File: src/rtl/alu_pkg.sv
// Shared definitions for the ALU pipeline and its result collector:
// flag bit positions inside the 4-bit flag word and small helpers.
package alu_pkg;

  localparam int FLAG_C   = 0;
  localparam int FLAG_OVF = 1;
  localparam int FLAG_BOR = 2;
  localparam int FLAG_INV = 3;
  localparam int FLAG_W   = 4;

  localparam int STAT_W = 16;

  typedef logic [FLAG_W-1:0] alu_flags_t;

  function automatic alu_flags_t packFlags(input logic cOut,
                                           input logic overflow,
                                           input logic borrow,
                                           input logic invalidOp);
    alu_flags_t f;
    f           = '0;
    f[FLAG_C]   = cOut;
    f[FLAG_OVF] = overflow;
    f[FLAG_BOR] = borrow;
    f[FLAG_INV] = invalidOp;
    return f;
  endfunction

  // Counter increment that sticks at all-ones instead of wrapping.
  function automatic logic [STAT_W-1:0] satInc(input logic [STAT_W-1:0] v);
    return (&v) ? v : v + 1'b1;
  endfunction

endpackage

File: src/rtl/alu_collect_fifo.sv
// Show-ahead FIFO holding packed {seq, flags, y} result entries.
// head_o always shows the oldest entry; a push into a full FIFO is only accepted alongside a pop.
module alu_collect_fifo #(
  parameter int DATA_W = 20,
  parameter int DEPTH  = 4
) (
  input  logic                     clk,
  input  logic                     rst_n,
  input  logic                     push_i,
  input  logic [DATA_W-1:0]        data_i,
  input  logic                     pop_i,
  output logic                     pushed_o,
  output logic                     empty_o,
  output logic [$clog2(DEPTH):0]   count_o,
  output logic [DATA_W-1:0]        head_o
);

  localparam int AW = $clog2(DEPTH);
  localparam int CW = AW + 1;
  localparam logic [CW-1:0] FULL_CNT = CW'(DEPTH);

  logic [DATA_W-1:0] memQ [DEPTH];
  logic [AW-1:0]     wrPtrQ, wrPtrD;
  logic [AW-1:0]     rdPtrQ, rdPtrD;
  logic [CW-1:0]     countQ, countD;
  logic              popEn;
  logic              pushEn;

  assign popEn  = pop_i & (countQ != '0);
  assign pushEn = push_i & ((countQ != FULL_CNT) | popEn);

  always_comb begin
    wrPtrD = wrPtrQ;
    rdPtrD = rdPtrQ;
    countD = countQ;
    if (pushEn) begin
      wrPtrD = wrPtrQ + 1'b1;
    end
    if (popEn) begin
      rdPtrD = rdPtrQ + 1'b1;
    end
    case ({pushEn, popEn})
      2'b10:   countD = countQ + 1'b1;
      2'b01:   countD = countQ - 1'b1;
      default: countD = countQ;
    endcase
  end

  always_ff @(posedge clk or negedge rst_n) begin
    if (!rst_n) begin
      wrPtrQ <= '0;
      rdPtrQ <= '0;
      countQ <= '0;
    end else begin
      wrPtrQ <= wrPtrD;
      rdPtrQ <= rdPtrD;
      countQ <= countD;
    end
  end

  // Storage needs no reset: nothing is visible until the count says an entry exists.
  always_ff @(posedge clk) begin
    if (pushEn) begin
      memQ[wrPtrQ] <= data_i;
    end
  end

  assign pushed_o = pushEn;
  assign empty_o  = (countQ == '0);
  assign count_o  = countQ;
  assign head_o   = memQ[rdPtrQ];

endmodule

File: src/rtl/alu_result_collector.sv
// Receiving end of the 3-stage ALU pipe: buffers results, hands out issue credits, tags sequence numbers.
// Define ALU_COLLECT_STATS_EN to add the stat_results / stat_invalid saturating counters.
module alu_result_collector
  import alu_pkg::*;
#(
  parameter int WIDTH = 8,
  parameter int DEPTH = 4,
  parameter int SEQ_W = 8
) (
  input  logic                   clk,
  input  logic                   rst_n,
  input  logic                   issue_valid,
  output logic                   issue_ok,
  input  logic                   res_valid,
  input  logic [WIDTH-1:0]       res_y,
  input  logic                   res_c_out,
  input  logic                   res_overflow,
  input  logic                   res_borrow,
  input  logic                   res_invalid_op,
  output logic                   out_valid,
  input  logic                   out_ready,
  output logic [WIDTH-1:0]       out_y,
  output logic [FLAG_W-1:0]      out_flags,
  output logic [SEQ_W-1:0]       out_seq,
  output logic [$clog2(DEPTH):0] occupancy,
  output logic                   err_overrun,
  output logic                   err_orphan
`ifdef ALU_COLLECT_STATS_EN
  ,
  output logic [STAT_W-1:0]      stat_results,
  output logic [STAT_W-1:0]      stat_invalid
`endif
);

  localparam int CW      = $clog2(DEPTH) + 1;
  localparam int ENTRY_W = SEQ_W + FLAG_W + WIDTH;
  localparam logic [CW:0] DEPTH_EXT = (CW + 1)'(DEPTH);

  logic [CW-1:0]      inflightQ, inflightD;
  logic [SEQ_W-1:0]   seqQ, seqD;
  logic               errOverrunQ, errOverrunD;
  logic               errOrphanQ, errOrphanD;
  logic [CW-1:0]      fifoCount;
  logic               fifoEmpty;
  logic               pushed;
  logic               launch;
  logic               retire;
  logic [CW:0]        creditSum;
  logic [ENTRY_W-1:0] pushData;
  logic [ENTRY_W-1:0] headData;

  // Credits come from registered state only, so the issuer sees no combinational path from our inputs.
  assign creditSum = {1'b0, fifoCount} + {1'b0, inflightQ};
  assign issue_ok  = (creditSum < DEPTH_EXT);
  assign launch    = issue_valid & issue_ok;
  assign retire    = res_valid & (inflightQ != '0);
  assign pushData  = {seqQ, packFlags(res_c_out, res_overflow, res_borrow, res_invalid_op), res_y};

  alu_collect_fifo #(
    .DATA_W (ENTRY_W),
    .DEPTH  (DEPTH)
  ) u_fifo (
    .clk      (clk),
    .rst_n    (rst_n),
    .push_i   (retire),
    .data_i   (pushData),
    .pop_i    (out_ready),
    .pushed_o (pushed),
    .empty_o  (fifoEmpty),
    .count_o  (fifoCount),
    .head_o   (headData)
  );

  always_comb begin
    inflightD   = inflightQ;
    seqD        = seqQ;
    errOverrunD = errOverrunQ | (issue_valid & ~issue_ok);
    errOrphanD  = errOrphanQ | (res_valid & (inflightQ == '0)) | (retire & ~pushed);
    case ({launch, retire})
      2'b10:   inflightD = inflightQ + 1'b1;
      2'b01:   inflightD = inflightQ - 1'b1;
      default: inflightD = inflightQ;
    endcase
    if (pushed) begin
      seqD = seqQ + 1'b1;
    end
  end

  always_ff @(posedge clk or negedge rst_n) begin
    if (!rst_n) begin
      inflightQ   <= '0;
      seqQ        <= '0;
      errOverrunQ <= 1'b0;
      errOrphanQ  <= 1'b0;
    end else begin
      inflightQ   <= inflightD;
      seqQ        <= seqD;
      errOverrunQ <= errOverrunD;
      errOrphanQ  <= errOrphanD;
    end
  end

  // Head is masked while empty so downstream never sees stale storage contents.
  assign out_valid = ~fifoEmpty;
  assign {out_seq, out_flags, out_y} = out_valid ? headData : '0;
  assign occupancy   = fifoCount;
  assign err_overrun = errOverrunQ;
  assign err_orphan  = errOrphanQ;

`ifdef ALU_COLLECT_STATS_EN
  logic [STAT_W-1:0] statResultsQ, statResultsD;
  logic [STAT_W-1:0] statInvalidQ, statInvalidD;

  always_comb begin
    statResultsD = statResultsQ;
    statInvalidD = statInvalidQ;
    if (pushed) begin
      statResultsD = satInc(statResultsQ);
      if (res_invalid_op) begin
        statInvalidD = satInc(statInvalidQ);
      end
    end
  end

  always_ff @(posedge clk or negedge rst_n) begin
    if (!rst_n) begin
      statResultsQ <= '0;
      statInvalidQ <= '0;
    end else begin
      statResultsQ <= statResultsD;
      statInvalidQ <= statInvalidD;
    end
  end

  assign stat_results = statResultsQ;
  assign stat_invalid = statInvalidQ;
`endif

endmodule

File: config.mk
export PLATFORM = ihp-sg13g2
export DESIGN_NAME = alu_result_collector
export DESIGN_NICKNAME = d
export VERILOG_FILES = /design/src/rtl/alu_pkg.sv /design/src/rtl/alu_collect_fifo.sv /design/src/rtl/alu_result_collector.sv
export SDC_FILE = /design/constraint.sdc
export NUM_CORES = 1
export LEC_CHECK = 0
export ABC_AREA = 1
export ABC_CLOCK_PERIOD_IN_PS = 2000
export BUFFER_PORTS_ARGS = -buffer_cell sg13g2_buf_2
export CORE_UTILIZATION = 60
export DETAILED_ROUTE_END_ITERATION = 10
export GPL_TIMING_DRIVEN = 0
export PLACE_DENSITY = 0.94
export SLEW_MARGIN = 20
export SYNTH_ARGS = -nofsm -noshare
export SYNTH_HDL_FRONTEND = slang
export SYNTH_SLANG_ARGS = --single-unit
File: constraint.sdc
create_clock -name clk -period 2 [get_ports clk]
set_input_delay 0.4 -clock clk [delete_from_list [all_inputs] [get_ports clk]]
set_output_delay 0.4 -clock clk [all_outputs]
set_load 0.01 [all_outputs]
File: ihp-sg13g2_excerpts/config.mk
# Excerpt of ihp-sg13g2/config.mk
# A value set with ?= is a default, which the design's own settings replace.
export DONT_USE_CELLS += \
sg13g2_lgcp_1 \
sg13g2_sighold \
sg13g2_slgcp_1 \
sg13g2_dfrbp_2
export MIN_ROUTING_LAYER    ?= Metal2
export MAX_ROUTING_LAYER    ?= Metal5
File: ihp-sg13g2_excerpts/tech.lef
# Excerpt of ihp-sg13g2/lef/sg13g2_tech.lef
LAYER Metal1
  TYPE ROUTING ;
  DIRECTION HORIZONTAL ;
  PITCH 0.42 ;
  WIDTH 0.16 ;
END Metal1
LAYER Metal2
  TYPE ROUTING ;
  DIRECTION VERTICAL ;
  PITCH 0.48 ;
  WIDTH 0.20 ;
END Metal2
LAYER Metal3
  TYPE ROUTING ;
  DIRECTION HORIZONTAL ;
  PITCH 0.42 ;
  WIDTH 0.20 ;
END Metal3
LAYER Metal4
  TYPE ROUTING ;
  DIRECTION VERTICAL ;
  PITCH 0.48 ;
  WIDTH 0.20 ;
END Metal4
LAYER Metal5
  TYPE ROUTING ;
  DIRECTION HORIZONTAL ;
  PITCH 0.42 ;
  WIDTH 0.20 ;
END Metal5
# Excerpt of ihp-sg13g2/lef/sg13g2_stdcell.lef
SITE CoreSite
  CLASS CORE ;
  SIZE 0.48 BY 3.78 ;
END CoreSite
File: ihp-sg13g2_excerpts/setRC.tcl
# Excerpt of ihp-sg13g2/setRC.tcl
# kohm/um and pF/um, for estimates until the routed wires are extracted.
set_layer_rc -layer Metal2 -resistance 2.53519E-03 -capacitance 1.69121E-04
set_layer_rc -layer Metal3 -resistance 1.54329E-03 -capacitance 1.82832E-04
set_layer_rc -layer Metal4 -resistance 6.31424E-04 -capacitance 1.66454E-04
set_layer_rc -layer Metal5 -resistance 6.84051E-04 -capacitance 8.57431E-05
set_wire_rc -signal -resistance 2.07259E-03 -capacitance 1.73072E-04
set_wire_rc -clock -resistance 2.48603E-03 -capacitance 1.44812E-04
File: ihp-sg13g2_excerpts/cells.lib
/* An excerpt, not the whole library; the values are those that the flow read. Cells: for some kinds
   of gate, the type with the most total area after synthesis (run 1). It also covers part of the
   worst setup path after synthesis (run 1). Some of that path's arcs have their delay table, with
   only the index points near the path's slews and loads. Of an arc's conditions, only those that
   set its delay on the path are kept. The other tables are samples, cut to their first index
   points. Other cells, attributes and tables are omitted. */
/* ihp-sg13g2/lib/sg13g2_stdcell_typ_1p20V_25C.lib */
library (sg13g2_stdcell_typ_1p20V_25C) {
  delay_model : table_lookup;
  capacitive_load_unit (1,pf);
  leakage_power_unit : "1pW";
  time_unit : "1ns";
  voltage_unit : "1V";
  nom_temperature : 25;
  nom_voltage : 1.2;
  operating_conditions (sg13g2_stdcell_typ_1p20V_25C) {
    process : 1;
    temperature : 25;
    voltage : 1.2;
  }
  power_lut_template (POWER_7x7ds1) {
    variable_1 : input_transition_time;
    variable_2 : total_output_net_capacitance;
  }
  lu_table_template (TIMING_DELAY_7x7ds1) {
    variable_1 : input_net_transition;
    variable_2 : total_output_net_capacitance;
  }
  power_lut_template (passive_POWER_7x1ds1) {
    variable_1 : input_transition_time;
  }
  cell (sg13g2_a21oi_1) {
    area : 9.072;
    cell_leakage_power : 114.477;
    pin (Y) {
      direction : "output";
      function : "!((A1*A2)+B1)";
    }
    pin (A1) {
      direction : "input";
      capacitance : 0.00301392;
    }
    pin (A2) {
      direction : "input";
      capacitance : 0.00304949;
    }
    pin (B1) {
      direction : "input";
      capacitance : 0.00287829;
    }
  }
  cell (sg13g2_buf_8) {
    area : 23.5872;
    pin (X) {
      direction : "output";
      function : "A";
      timing () {
        related_pin : "A";
        timing_sense : positive_unate;
        timing_type : combinational;
        cell_fall (TIMING_DELAY_7x7ds1) {
          index_1 ("0.0186, 0.0966, 0.174");
          index_2 ("0.001, 0.1872, 0.312");
          values ( \
            "0.0630408, 0.128584, 0.164302", \
            "0.100198, 0.166951, 0.202729", \
            "0.124937, 0.193854, 0.229647" \
          );
        }
      }
    }
    pin (A) {
      direction : "input";
      capacitance : 0.00856578;
    }
  }
  cell (sg13g2_dfrbpq_1) {
    area : 48.9888;
    cell_leakage_power : 510.516;
    pin (Q) {
      direction : "output";
      function : "IQ";
    }
    pin (CLK) {
      direction : "input";
      capacitance : 0.00276968;
      internal_power () {
        rise_power (passive_POWER_7x1ds1) {
          index_1 ("0.0186, 0.0966, 0.174");
          values ( \
            "0.0110468, 0.0106605, 0.0106869" \
          );
        }
      }
    }
    pin (D) {
      direction : "input";
      capacitance : 0.00141962;
    }
    pin (RESET_B) {
      direction : "input";
      capacitance : 0.00508666;
    }
    ff (IQ,IQN) {
      clear : "RESET_B'";
      clocked_on : "CLK";
      next_state : "D";
    }
  }
  cell (sg13g2_inv_1) {
    area : 5.4432;
    cell_leakage_power : 63.0032;
    pin (Y) {
      direction : "output";
      function : "!(A)";
    }
    pin (A) {
      direction : "input";
      capacitance : 0.00286745;
    }
  }
  cell (sg13g2_inv_8) {
    area : 18.144;
    pin (Y) {
      direction : "output";
      function : "!(A)";
      timing () {
        related_pin : "A";
        timing_sense : negative_unate;
        timing_type : combinational;
        cell_fall (TIMING_DELAY_7x7ds1) {
          index_1 ("0.0186, 0.0966");
          index_2 ("0.001, 0.1872");
          values ( \
            "0.0159371, 0.0723144", \
            "0.0310848, 0.117886" \
          );
        }
      }
    }
    pin (A) {
      direction : "input";
      capacitance : 0.0224507;
    }
  }
  cell (sg13g2_nand2_1) {
    area : 7.2576;
    cell_leakage_power : 81.2456;
    pin (Y) {
      direction : "output";
      function : "!(A*B)";
    }
    pin (A) {
      direction : "input";
      capacitance : 0.00288593;
    }
    pin (B) {
      direction : "input";
      capacitance : 0.00297812;
    }
  }
  cell (sg13g2_nand2_2) {
    area : 10.8864;
    pin (Y) {
      direction : "output";
      function : "!(A*B)";
      timing () {
        related_pin : "A";
        timing_sense : negative_unate;
        timing_type : combinational;
        cell_rise (TIMING_DELAY_7x7ds1) {
          index_1 ("0.0186, 0.0966, 0.174");
          index_2 ("0.001, 0.0468");
          values ( \
            "0.0204448, 0.0866931", \
            "0.0389719, 0.129352", \
            "0.0479238, 0.162963" \
          );
        }
      }
    }
    pin (A) {
      direction : "input";
      capacitance : 0.00559162;
    }
    pin (B) {
      direction : "input";
      capacitance : 0.00571313;
    }
  }
  cell (sg13g2_nor2b_2) {
    area : 12.7008;
    pin (Y) {
      direction : "output";
      function : "!(A+!B_N)";
      timing () {
        related_pin : "B_N";
        timing_sense : positive_unate;
        timing_type : combinational;
        cell_rise (TIMING_DELAY_7x7ds1) {
          index_1 ("0.0186, 0.0966, 0.174");
          index_2 ("0.001, 0.0468, 0.078");
          values ( \
            "0.0785573, 0.213982, 0.30378", \
            "0.116584, 0.252127, 0.34221", \
            "0.14183, 0.278166, 0.368214" \
          );
        }
      }
    }
    pin (A) {
      direction : "input";
      capacitance : 0.00567165;
    }
    pin (B_N) {
      direction : "input";
      capacitance : 0.00268047;
    }
  }
  cell (sg13g2_o21ai_1) {
    area : 9.072;
    cell_leakage_power : 126.64;
    pin (Y) {
      direction : "output";
      function : "!((A1+A2)*B1)";
      timing () {
        related_pin : "B1";
        timing_sense : negative_unate;
        timing_type : combinational;
        when : "(!A1 * A2)";
        cell_fall (TIMING_DELAY_7x7ds1) {
          index_1 ("0.0186, 0.0966, 0.174");
          index_2 ("0.001, 0.0234");
          values ( \
            "0.0305325, 0.125421", \
            "0.0513187, 0.164905", \
            "0.0623565, 0.198658" \
          );
        }
      }
      internal_power () {
        related_pin : "B1";
        rise_power (POWER_7x7ds1) {
          index_1 ("0.0186, 0.0966");
          index_2 ("0.001, 0.0234, 0.039");
          values ( \
            "0.00172614, 0.00224959, 0.00224182", \
            "0.00156982, 0.00200902, 0.00204874" \
          );
        }
      }
    }
    pin (A1) {
      direction : "input";
      capacitance : 0.00337155;
    }
    pin (A2) {
      direction : "input";
      capacitance : 0.0033406;
    }
    pin (B1) {
      direction : "input";
      capacitance : 0.00320963;
    }
  }
}
==> The excerpt's cells in the synthesized netlist (run 1) <==
{ "synth_cell_usage": {"columns": ["lib_cell", "count", "area_um2"], "rows": [
  ["dfrbpq_1", 100, 4898.9],
  ["o21ai_1", 102, 925.3],
  ["nand2_1", 80, 580.6],
  ["a21oi_1", 43, 390.1],
  ["nand2_2", 28, 304.8],
  ["inv_1", 49, 266.7],
  ["buf_8", 9, 212.3],
  ["inv_8", 2, 36.3],
  ["nor2b_2", 1, 12.7],
  ["types not in the excerpt (12)", 127, 1193.9],
  ["total", 541, 8821.6]
]} }

==> Worst setup path after synthesis (run 1), arc by arc <==
Ideal clock, no wire load.
{ "synth_launch": {"path_type": "input -> register", "input_arrival_ns": 0.4000} }
{ "synth_arcs": {"columns": ["lib_cell", "pins", "edges", "input_transition_ns", "load_cap_pF", "cell_delay_ns", "t_out_ns"], "rows": [
  ["nor2_1", "A -> Y", "rise -> fall", 0.0000, 0.0055, 0.0282, 0.4282],
  ["nand2_2", "A -> Y", "fall -> rise", 0.0284, 0.0056, 0.0298, 0.4581],
  ["nor2b_2", "B_N -> Y", "rise -> rise", 0.0314, 0.0087, 0.1076, 0.5657],
  ["buf_8", "A -> X", "rise -> rise", 0.0585, 0.0507, 0.0948, 0.6605],
  ["inv_8", "A -> Y", "rise -> fall", 0.0400, 0.0168, 0.0256, 0.6861],
  ["nor2_2", "B -> Y", "fall -> rise", 0.0164, 0.0165, 0.0774, 0.7635],
  ["nand2_2", "A -> Y", "rise -> fall", 0.0866, 0.0337, 0.1306, 0.8941],
  ["buf_8", "A -> X", "fall -> fall", 0.1162, 0.0550, 0.1260, 1.0201],
  ["nand2_2", "A -> Y", "fall -> rise", 0.0390, 0.0033, 0.0289, 1.0490],
  ["o21ai_1", "B1 -> Y", "rise -> fall", 0.0231, 0.0014, 0.0336, 1.0826]
]} }
{ "synth_capture": {"t_arrival_ns": 1.0826, "required_time_ns": 1.8760, "setup_slack_ns": 0.7934} }

==> impl_results.md, run 1 <==
* Synth cell types at 21
* Avg Inst Size Synth at 16.3 µm²
* Time the worst path needs with I/O delays and setup at 1.86 ns
* Main flop type after synthesis: dfrbpq_1
* Post-Syn Instances at 541
* Clock tree buffer depth at 2
* Final worst clock skew at 0.00457 ns
* CP max stage delay at 0.23 ns
* Drt pass-1 iters at 4
* Worst EP required at 1.60 ns
* Hold crit path type: in2reg
* Tcrit/Tclk final at 93.2%
* Ranking of synthesized cells by area: dfrbpq_1 (56%), o21ai_1 (10%), nand2_1 (6.6%)
* Combinational share of power at 35.1%
* Tot GR Track Use at 11.4%
* Die Wd at 156 µm
* Final Slew Violations at 0
* DIE AREA at 24400 µm²
* DP Worst Slack at 0.0862 ns
* Worst R2R End: u_fifo.memQ[1][16]$_DFFE_PP_
* Routed wire length at 19700 µm
* Status: finished with violations
* RSZ-0062 raised after global routing: false
* HPWL after detailed placement at 14400 µm
* Final hold violations at 0
* Sequential area share after synthesis at 55.5%
* Worst-skew pair later-pin latency at 0.34 ns
* Final WS setup at 0.137 ns
* Max cap viols at 0
* Vias per cell at 6.22
* Lkg Pwr at 313 nW
* Worst reg-to-reg setup slack at 0.25 ns
* Yosys Warn Count at 1
* Seq pwr share at 51.3%
* Crit-path max FO at 8
* Crit path launch type: register
* Worst slew pin tran at 0.284 ns
* GPL Wtd Cong at 0.487
* Detailed-route via count at 4518
* Setup crit end kind: output pin
* Pwr Density at 798 nW/µm²
* Worst-path clk slew at 0.04 ns
* Inserted Clock Buffers at 17
* Fill count at 548
* P_int at 5.72 mW
* Global-route wire length before repair at 30800 µm
* Failing checks: max-fanout violations
* Layout net count at 733
* Top Ports at 44
* WP data arrival at 1.46 ns
* Most common cell after layout, fill and taps aside: o21ai_1
* Worst path most repeated cell: buf_2
* Hold Path Origin: issue_valid
* Slowest cell on crit path: dfrbpq_1
* Sw frac at 31.8%
* Clock sink count at 100
* FF-to-FF Start: u_fifo.count_o[1]$_DFFE_PN0P_
* Total Neg Setup Slack at 0 ns
* Critical-path cell list: nor2_2 > nand2_1 > inv_1 > buf_1 > buf_2 > a21oi_1 > buf_2
* Setup CP Type: reg2out
* CTS tree: built
* Achievable Freq at 537 MHz
* Layout cell share with drive strength beyond 1 at 16.1%
* Max IR drop VDD at 0.0138 V
* Die Y at 156 µm
* Starting Density at 62.2%
* Iter 0 DRT Violations at 453
* Clock group share of total power at 13.6%
* Synth area leader: dfrbpq_1
* Port Buffers at 43
* CTS H-tree lvls at 4
* Root Buffer: buf_4
* ANT cells at 0
* Yosys reg bits at 100
* N_taps at 0
* Routed Antenna Nets at 0
* Area share of the largest cell type after synthesis at 55.5%
* Area Growth Syn to Fin at 19.0%
* Largest net degree at the start of global routing at 17
* # setup viols final at 0
* Max-fanout violation count at 1
* Most frequent cells in the layout: o21ai_1 (102), dfrbpq_1 (100), nand2_1 (80), tiehi (80), inv_1 (61)
* Number of global-route vias before repair at 4408
* Final Util at 74.1%
* Reg2Reg Depth at 12
* DR WL/cell at 27.2 µm
* Post-Syn Area at 8820 µm²
* WHS Endpoint: err_overrun$_DFF_PN0_
* Max transition margin at 88.7%
* GR Overflow Total at 0
* DRC Markers at 0
* Switching Power at 2.66 mW
* Initial antenna violation count at 0
* CORE AREA at 14200 µm²
* Hold Crit Depth at 3
* # rows at 31
-- worst max path at each step --
stage / from / cells after the start / end / slack, ns
after floorplan: out_ready / 10 / u_fifo.memQ[1][15]$_DFFE_PP_ / 0.79
after global placement: u_fifo.count_o[0]$_DFFE_PN0P_ / 6 / out_seq[7] / 0.64
after detailed placement: out_ready / 12 / u_fifo.memQ[3][7]$_DFFE_PP_ / 0.09
after CTS: u_fifo.count_o[0]$_DFFE_PN0P_ / 7 / out_seq[6] / 0.06
after global routing: u_fifo.count_o[1]$_DFFE_PN0P_ / 7 / out_seq[6] / 0.02
final: u_fifo.count_o[1]$_DFFE_PN0P_ / 7 / out_seq[6] / 0.14
-- cells by family after synthesis --
group	after synthesis	share of synthesized area [%]
simple gates	195	18.9
compound gates	146	15.1
flops	100	55.5
buf+inv	84	7.98
xor+xnor	15	2.47
other cells	1	0.0823
-- layer usage --
metal	share of wire [%]	track usage [%]	wire length [µm]	up-vias
Metal5	0.34	0	68	-
Metal4	11	0.859	2130	9
Metal3	38	15.8	7510	341
Metal2	51	30.8	10000	2063
Metal1	-	-	-	2105
-- critical path, delay by kind of cell, from the launching register on --
kind	cells	cell delay (ns)
flip-flops	1	0.23
AND/OR/NAND/NOR	2	0.26
buffers and inverters	4	0.56
AO/OA/AOI/OAI	1	0.08
-- what timing repair did --
item,CTS,global route
hold buffers,0,0
gates resized for setup,0,4
setup buffers,0,0
setup endpoints to repair,0,16
-- state kept, by name (all words and copies together), names as in the netlist --
name / flops
err_overrun: 1
u_fifo.rdPtrQ: 2
u_fifo.memQ: 80
u_fifo.count_o: 3
u_fifo.wrPtrQ: 2
seqQ: 8
err_orphan: 1
inflightQ: 3
-- power groups by stage --
stage | Clock [mW] | Combinational, mW | Sequential [mW]
final | 1.14 | 2.94 | 4.30
after global routing | 1.21 | 3.21 | 4.36
after floorplan | 0 | 1.80 | 4.21
after global placement | 0 | 2.50 | 4.26
after CTS | 1.14 | 2.89 | 4.29
after detailed placement | 0 | 2.81 | 4.30
-- final cells by class --
| class | instances | area (µm²) | share of cell area, % |
|---|---|---|---|
| sequential | 100 | 4900 | 46.7 |
| inverter | 52 | 310 | 2.96 |
| tie | 80 | 581 | 5.53 |
| clock buffer | 17 | 392 | 3.73 |
| multi-input combinational | 356 | 3210 | 30.6 |
| buffer | 32 | 394 | 3.75 |
| clock inverter | 12 | 65.3 | 0.622 |
| timing repair buffer | 77 | 644 | 6.14 |
-- cells in the mapped netlist (all sizes together) (3+ instances only) --
master  number
nand2b      41
nor2        15
nand2      108
o21ai      102
nor2b        3
nand3       27
dfrbpq     100
inv         52
xnor2       15
a21oi       43
buf         32
-- metrics by stage --
| stage | hold slack [ns] | std cells | area (µm²) | total power, mW |
|---|---|---|---|---|
| 6_report | 0.262 | 726 | 10500 | 8.38 |
| 3_3_place_gp | 0.271 | 663 | 9790 | 6.76 |
| 5_1_grt | 0.248 | 726 | 10500 | 8.79 |
| 2_1_floorplan | 0.260 | 620 | 9390 | 6.01 |
| 4_1_cts | 0.251 | 726 | 10500 | 8.32 |
| 3_5_place_dp | 0.275 | 697 | 10000 | 7.11 |
No activity file was read; power rests on OpenSTA's default activity.
==> inputs of run 2 (changes only) <==
--- a/config.mk
+++ b/config.mk
@@ -6,12 +6,11 @@
 export NUM_CORES = 1
 export LEC_CHECK = 0
 export ABC_AREA = 1
-export ABC_CLOCK_PERIOD_IN_PS = 2000
 export BUFFER_PORTS_ARGS = -buffer_cell sg13g2_buf_2
 export CORE_UTILIZATION = 60
 export DETAILED_ROUTE_END_ITERATION = 10
 export GPL_TIMING_DRIVEN = 0
-export PLACE_DENSITY = 0.94
+export PLACE_DENSITY = 0.92
 export SLEW_MARGIN = 20
 export SYNTH_ARGS = -nofsm -noshare
 export SYNTH_HDL_FRONTEND = slang
==> run 2 against run 1 <==
Compared with the run above: combinational power is 3% lower; largest power group unchanged; the run still ends with max-fanout violations unresolved; final cell count stayed put; total power is 1.2% lower; non-clock buffer count stayed put; wire length is 7.7% lower; first-iteration DRC count is 25% lower; sequential cell count stayed put; register-to-register slack better by 0.03 ns; critical path depth stayed put; clock skew is 0.00080 ns lower; count of clock-buffer cells in the layout stayed put.
==> impl_results.md, run 2 (same netlist as run 1, synthesis figures left out) <==
* Status: finished with violations
* Failing checks: max-fanout violations
* Post-cts gate resize count at 0
* DIE AREA at 24400 µm²
* Die Wd at 156 µm
* Final worst clock skew at 0.00377 ns
* RSZ-0062 raised after global routing: false
* Crit path launch type: register
* Final hold violations at 0
* Port Buffers at 43
* Tcrit/Tclk final at 91.8%
* ANT cells at 0
* Post-CTS setup buffers at 0
* CORE AREA at 14200 µm²
* CTS H-tree lvls at 4
* Clock tree buffer depth at 2
* Lkg Pwr at 305 nW
* GR Overflow Total at 0
* CTS tree: built
* Vias per cell at 5.90
* Most common cell after layout, fill and taps aside: o21ai_1
* Tot GR Track Use at 10.5%
* WP data arrival at 1.44 ns
* Final Slew Violations at 0
* Total power at 8.28 mW
* Most frequent cells in the layout: o21ai_1 (102), dfrbpq_1 (100), nand2_1 (80), tiehi (80), inv_1 (61)
* Initial antenna violation count at 0
* Area Growth Syn to Fin at 19.0%
* Hold crit path type: in2reg
* Clock sink count at 100
* Worst EP required at 1.60 ns
* Setup crit end kind: output pin
* Setup CP Type: reg2out
* # rows at 31
* DR WL/cell at 25.1 µm
* Achievable Freq at 544 MHz
* Largest net degree at the start of global routing at 17
* Max cap viols at 0
* Crit-path max FO at 8
* Global-route wire length before repair at 28700 µm
* Final hold slack at 0.260 ns
* Total Neg Setup Slack at 0 ns
* N_taps at 0
* Starting Density at 62.2%
* Die Y at 156 µm
* Top Ports at 44
* Iter 0 DRT Violations at 341
* Regs by FF count: u_fifo.memQ x80, seqQ x8
* Time the worst path needs with I/O delays and setup at 1.84 ns
* Drt pass-1 iters at 6
* Metal4 WL at 1420 µm
* Hold-fix buffers, CTS at 0
* Root Buffer: buf_4
* Metal3 WL at 7330 µm
* Pwr Density at 789 nW/µm²
* Worst-path clk slew at 0.04 ns
* DRC Markers at 0
* Max FFs per register at 80
* Routed wire length at 18200 µm
* Max-fanout violation count at 1
* Worst-skew pair later-pin latency at 0.34 ns
* Worst slew pin tran at 0.300 ns
* # setup viols final at 0
* Max IR drop VDD at 0.0186 V
* Inserted Clock Buffers at 17
* Number of global-route vias before repair at 4287
* WL Metal2 at 9380 µm
* GPL Wtd Cong at 0.499
* Finished Layout Cells at 726
* HPWL after detailed placement at 14100 µm
* Layout cell share with drive strength beyond 1 at 16.0%
* Layout net count at 733
* Routed Antenna Nets at 0
* Detailed-route via count at 4286
* Max transition margin at 88.0%
* Biggest register: u_fifo.memQ
* Placed cell count at 697
## run 2: cell count changes in the layout (fill, tap and decap cells not counted)
cell and change:
buf_1 +1, buf_2 -1
## run 2: worst max-delay path: stages (launching register included)
cell and delay [ns]:
dfrbpq_1 0.23, nor2_2 0.12, nand2_1 0.13, inv_1 0.10, buf_1 0.15, buf_2 0.18, a21oi_1 0.08, buf_2 0.11
## run 2: worst paths after layout
kind                                                    start                      endpoint  slack, ns  depth (start not counted)
worst max-delay path            u_fifo.count_o[0]$_DFFE_PN0P_                    out_seq[6]       0.16                          7
worst min-delay path                              issue_valid         err_overrun$_DFF_PN0_       0.26                          3
worst max register to register  u_fifo.count_o[0]$_DFFE_PN0P_  u_fifo.memQ[1][12]$_DFFE_PP_       0.28                         12
worst min register to register            seqQ[7]$_DFFE_PN0P_           seqQ[7]$_DFFE_PN0P_       0.29                          1
max in group asynchronous                               rst_n  u_fifo.rdPtrQ[0]$_DFFE_PN0P_       1.27                          3
min in group asynchronous                               rst_n  u_fifo.rdPtrQ[1]$_DFFE_PN0P_       0.42                          2
## run 2: where the power goes
part           internal, mW  switching [mW]
Clock                 0.623           0.509
Sequential             3.93           0.358
Combinational          1.16            1.70
## run 2: layer usage
layer / GRT usage, % / part of all wire [%]
Metal2: 27.5 / 51
Metal3: 15.4 / 40
Metal4: 0.635 / 7.8
Metal5: 0.0737 / 0.49
## run 2: per-stage QoR
| step | cell area [µm²] | util (%) | setup slack [ns] |
|---|---|---|---|
| final | 10500 | 74.0 | 0.163 |
| after global routing | 10500 | 74.0 | 0.0358 |
| after CTS | 10500 | 74.0 | 0.0991 |
| after detailed placement | 10000 | 70.8 | 0.134 |
| after global placement | 9790 | 69.0 | 0.634 |
| after floorplan | 9390 | - | 0.793 |
## run 2: final cells by class
| class | instances | area (µm²) |
|---|---|---|
| fillers | 598 | 3680 |
| repair buffers | 77 | 642 |
| tie cells | 80 | 581 |
| plain buffers | 32 | 394 |
| flip-flops and latches | 100 | 4900 |
| multi-input cells | 356 | 3210 |
| clock inverters | 12 | 65.3 |
| inverters | 52 | 310 |
| clock buffers | 17 | 392 |
==> inputs of run 3 (changes only) <==
--- a/config.mk
+++ b/config.mk
@@ -10,7 +10,7 @@
 export CORE_UTILIZATION = 60
 export DETAILED_ROUTE_END_ITERATION = 10
 export GPL_TIMING_DRIVEN = 0
-export PLACE_DENSITY = 0.92
+export PLACE_DENSITY = 0.81
 export SLEW_MARGIN = 20
 export SYNTH_ARGS = -nofsm -noshare
 export SYNTH_HDL_FRONTEND = slang
==> run 3 against run 2 <==
Compared with the run above: the run still ends with max-fanout violations unresolved; setup slack got worse by 0.059 ns; clock power about the same; hold slack got worse by 0.0060 ns; sequential power about the same; clock skew increased by 0.00056 ns; global-route usage decreased by 0.24 points; count of clock-buffer cells in the layout unchanged; critical path type unchanged; critical endpoint unchanged; largest power group unchanged.
==> impl_results.md, run 3 (same netlist as run 1, synthesis figures left out) <==
* Most frequent cells in the layout: o21ai_1 (102), dfrbpq_1 (100), nand2_1 (80), tiehi (80), inv_1 (61)
* Post-cts gate resize count at 0
* Slowest cell on crit path: buf_1
* Final worst clock skew at 0.00433 ns
* N_taps at 0
* DIE AREA at 24400 µm²
* Routed Antenna Nets at 0
* Die Y at 156 µm
* Global-route wire length before repair at 28000 µm
* Total Neg Setup Slack at 0 ns
* Setup CP Type: reg2out
* Clock group share of total power at 13.7%
* Setup crit end kind: output pin
* Placed cell count at 697
* CTS tree: built
* Total power at 8.23 mW
* Failing checks: max-fanout violations
* Max FFs per register at 80
* Regs by FF count: u_fifo.memQ x80, seqQ x8
* CP max stage delay at 0.19 ns
* Port Buffers at 43
* GPL Wtd Cong at 0.481
* Largest net degree at the start of global routing at 17
* Finished Layout Cells at 726
* Layout net count at 733
* Status: finished with violations
* Fill count at 648
* Final Slew Violations at 0
* CORE AREA at 14200 µm²
* Switching Power at 2.52 mW
* P_int at 5.71 mW
* GR Overflow Total at 0
* Achievable Freq at 528 MHz
* Number of global-route vias before repair at 4267
* Final hold violations at 0
* Worst-skew pair later-pin latency at 0.34 ns
* WP data arrival at 1.50 ns
* Biggest register: u_fifo.memQ
* Area Growth Syn to Fin at 18.9%
* Most common cell after layout, fill and taps aside: o21ai_1
* Starting Density at 62.2%
* Combinational share of power at 34.3%
* Critical-path cell list: buf_1 > inv_1 > buf_1 > buf_1 > nand2b_1 > nand3_1 > a21oi_1 > buf_2
* Layout cell share with drive strength beyond 1 at 15.8%
* CTS H-tree lvls at 4
* Hold-fix buffers, CTS at 0
* ANT cells at 0
* Seq pwr share at 52.0%
* Lkg Pwr at 292 nW
* HPWL after detailed placement at 13600 µm
* Drt pass-1 iters at 5
* Iter 0 DRT Violations at 245
* Worst EP required at 1.60 ns
* Vias per cell at 5.80
* Tcrit/Tclk final at 94.8%
* Max cap viols at 0
* Tot GR Track Use at 10.3%
* Final Util at 74.0%
* Worst-path clk slew at 0.04 ns
* RSZ-0062 raised after global routing: false
* Worst slew pin tran at 0.299 ns
* Hold crit path type: in2reg
* DR WL/cell at 24.5 µm
* Routed wire length at 17800 µm
* Inserted Clock Buffers at 17
* DRC Markers at 0
* Pwr Density at 784 nW/µm²
* Initial antenna violation count at 0
* Crit-path max FO at 8
* CP delay by family, top: buffers and inverters
* Time the worst path needs with I/O delays and setup at 1.90 ns
* Die Wd at 156 µm
* Max IR drop VDD at 0.0257 V
* Crit path launch type: register
* Final hold slack at 0.254 ns
* Top Ports at 44
* # rows at 31
* Detailed-route via count at 4213
* Post-CTS setup buffers at 0
* Sw frac at 30.6%
* Max-fanout violation count at 1
* # setup viols final at 0
* Worst Path Buf+Inv at 5
* Clock sink count at 100
* Worst path most repeated cell: buf_1
* Max transition margin at 88.1%
* Clock tree buffer depth at 2
* Root Buffer: buf_4
==> run 3: cell types whose count changed in the layout (fill, tap and decap cells not counted) <==
cell / change
buf_2: -1
buf_1: +1
==> run 3: power by group through the flow <==
| stage | registers [mW] | logic [mW] | clock network [mW] |
|---|---|---|---|
| detailed placement | 4.30 | 2.78 | 0 |
| global placement | 4.26 | 2.54 | 0 |
| CTS | 4.27 | 2.80 | 1.13 |
| floorplan | 4.21 | 1.80 | 0 |
| global route | 4.34 | 3.13 | 1.21 |
| finish | 4.28 | 2.83 | 1.13 |
==> run 3: worst paths after layout <==
kind / from / end / slack [ns] / depth (start not counted)
setup / recovery: u_fifo.rdPtrQ[0]$_DFFE_PN0P_ / out_seq[6] / 0.10 / 8
hold / removal: issue_valid / err_overrun$_DFF_PN0_ / 0.25 / 3
setup reg to reg: u_fifo.count_o[0]$_DFFE_PN0P_ / u_fifo.memQ[1][8]$_DFFE_PP_ / 0.24 / 11
hold reg to reg: err_orphan$_DFF_PN0_ / err_orphan$_DFF_PN0_ / 0.29 / 1
max in group asynchronous: rst_n / seqQ[7]$_DFFE_PN0P_ / 1.27 / 3
min in group asynchronous: rst_n / seqQ[5]$_DFFE_PN0P_ / 0.43 / 2
==> run 3: metrics by stage <==
step	setup WS (ns)	instance area, µm²
floorplan	0.793	9390
global placement	0.613	9790
detailed placement	0.131	10000
CTS	0.117	10500
global route	0.00664	10500
finish	0.104	10500
==> run 3: tightest hold or removal path, delay by kind of cell <==
family | cells | cell delay [ns]
buffers and inverters | 1 | 0.07
and+or+nand+nor | 1 | 0.05
AOI/OAI and AO/OA | 1 | 0.04
==> run 3: final cells by class <==
cell class / instances / area, µm² / share of cell area, %
clock buffers: 17 / 392 / 3.74
repair buffers: 77 / 640 / 6.10
flip-flops and latches: 100 / 4900 / 46.7
clock inverters: 12 / 65.3 / 0.623
plain buffers: 32 / 394 / 3.75
multi-input cells: 356 / 3210 / 30.6
inverters: 52 / 310 / 2.96
tie cells: 80 / 581 / 5.53
==> run 3: routing by layer <==
| layer | GRT usage [%] | vias to the layer above | routed length (µm) |
|---|---|---|---|
| Metal1 | - | 2110 | - |
| Metal3 | 15.9 | 194 | 7530 |
| Metal4 | 0.280 | 5 | 1040 |
| Metal5 | 0 | - | 15 |
| Metal2 | 26.2 | 1904 | 9190 |
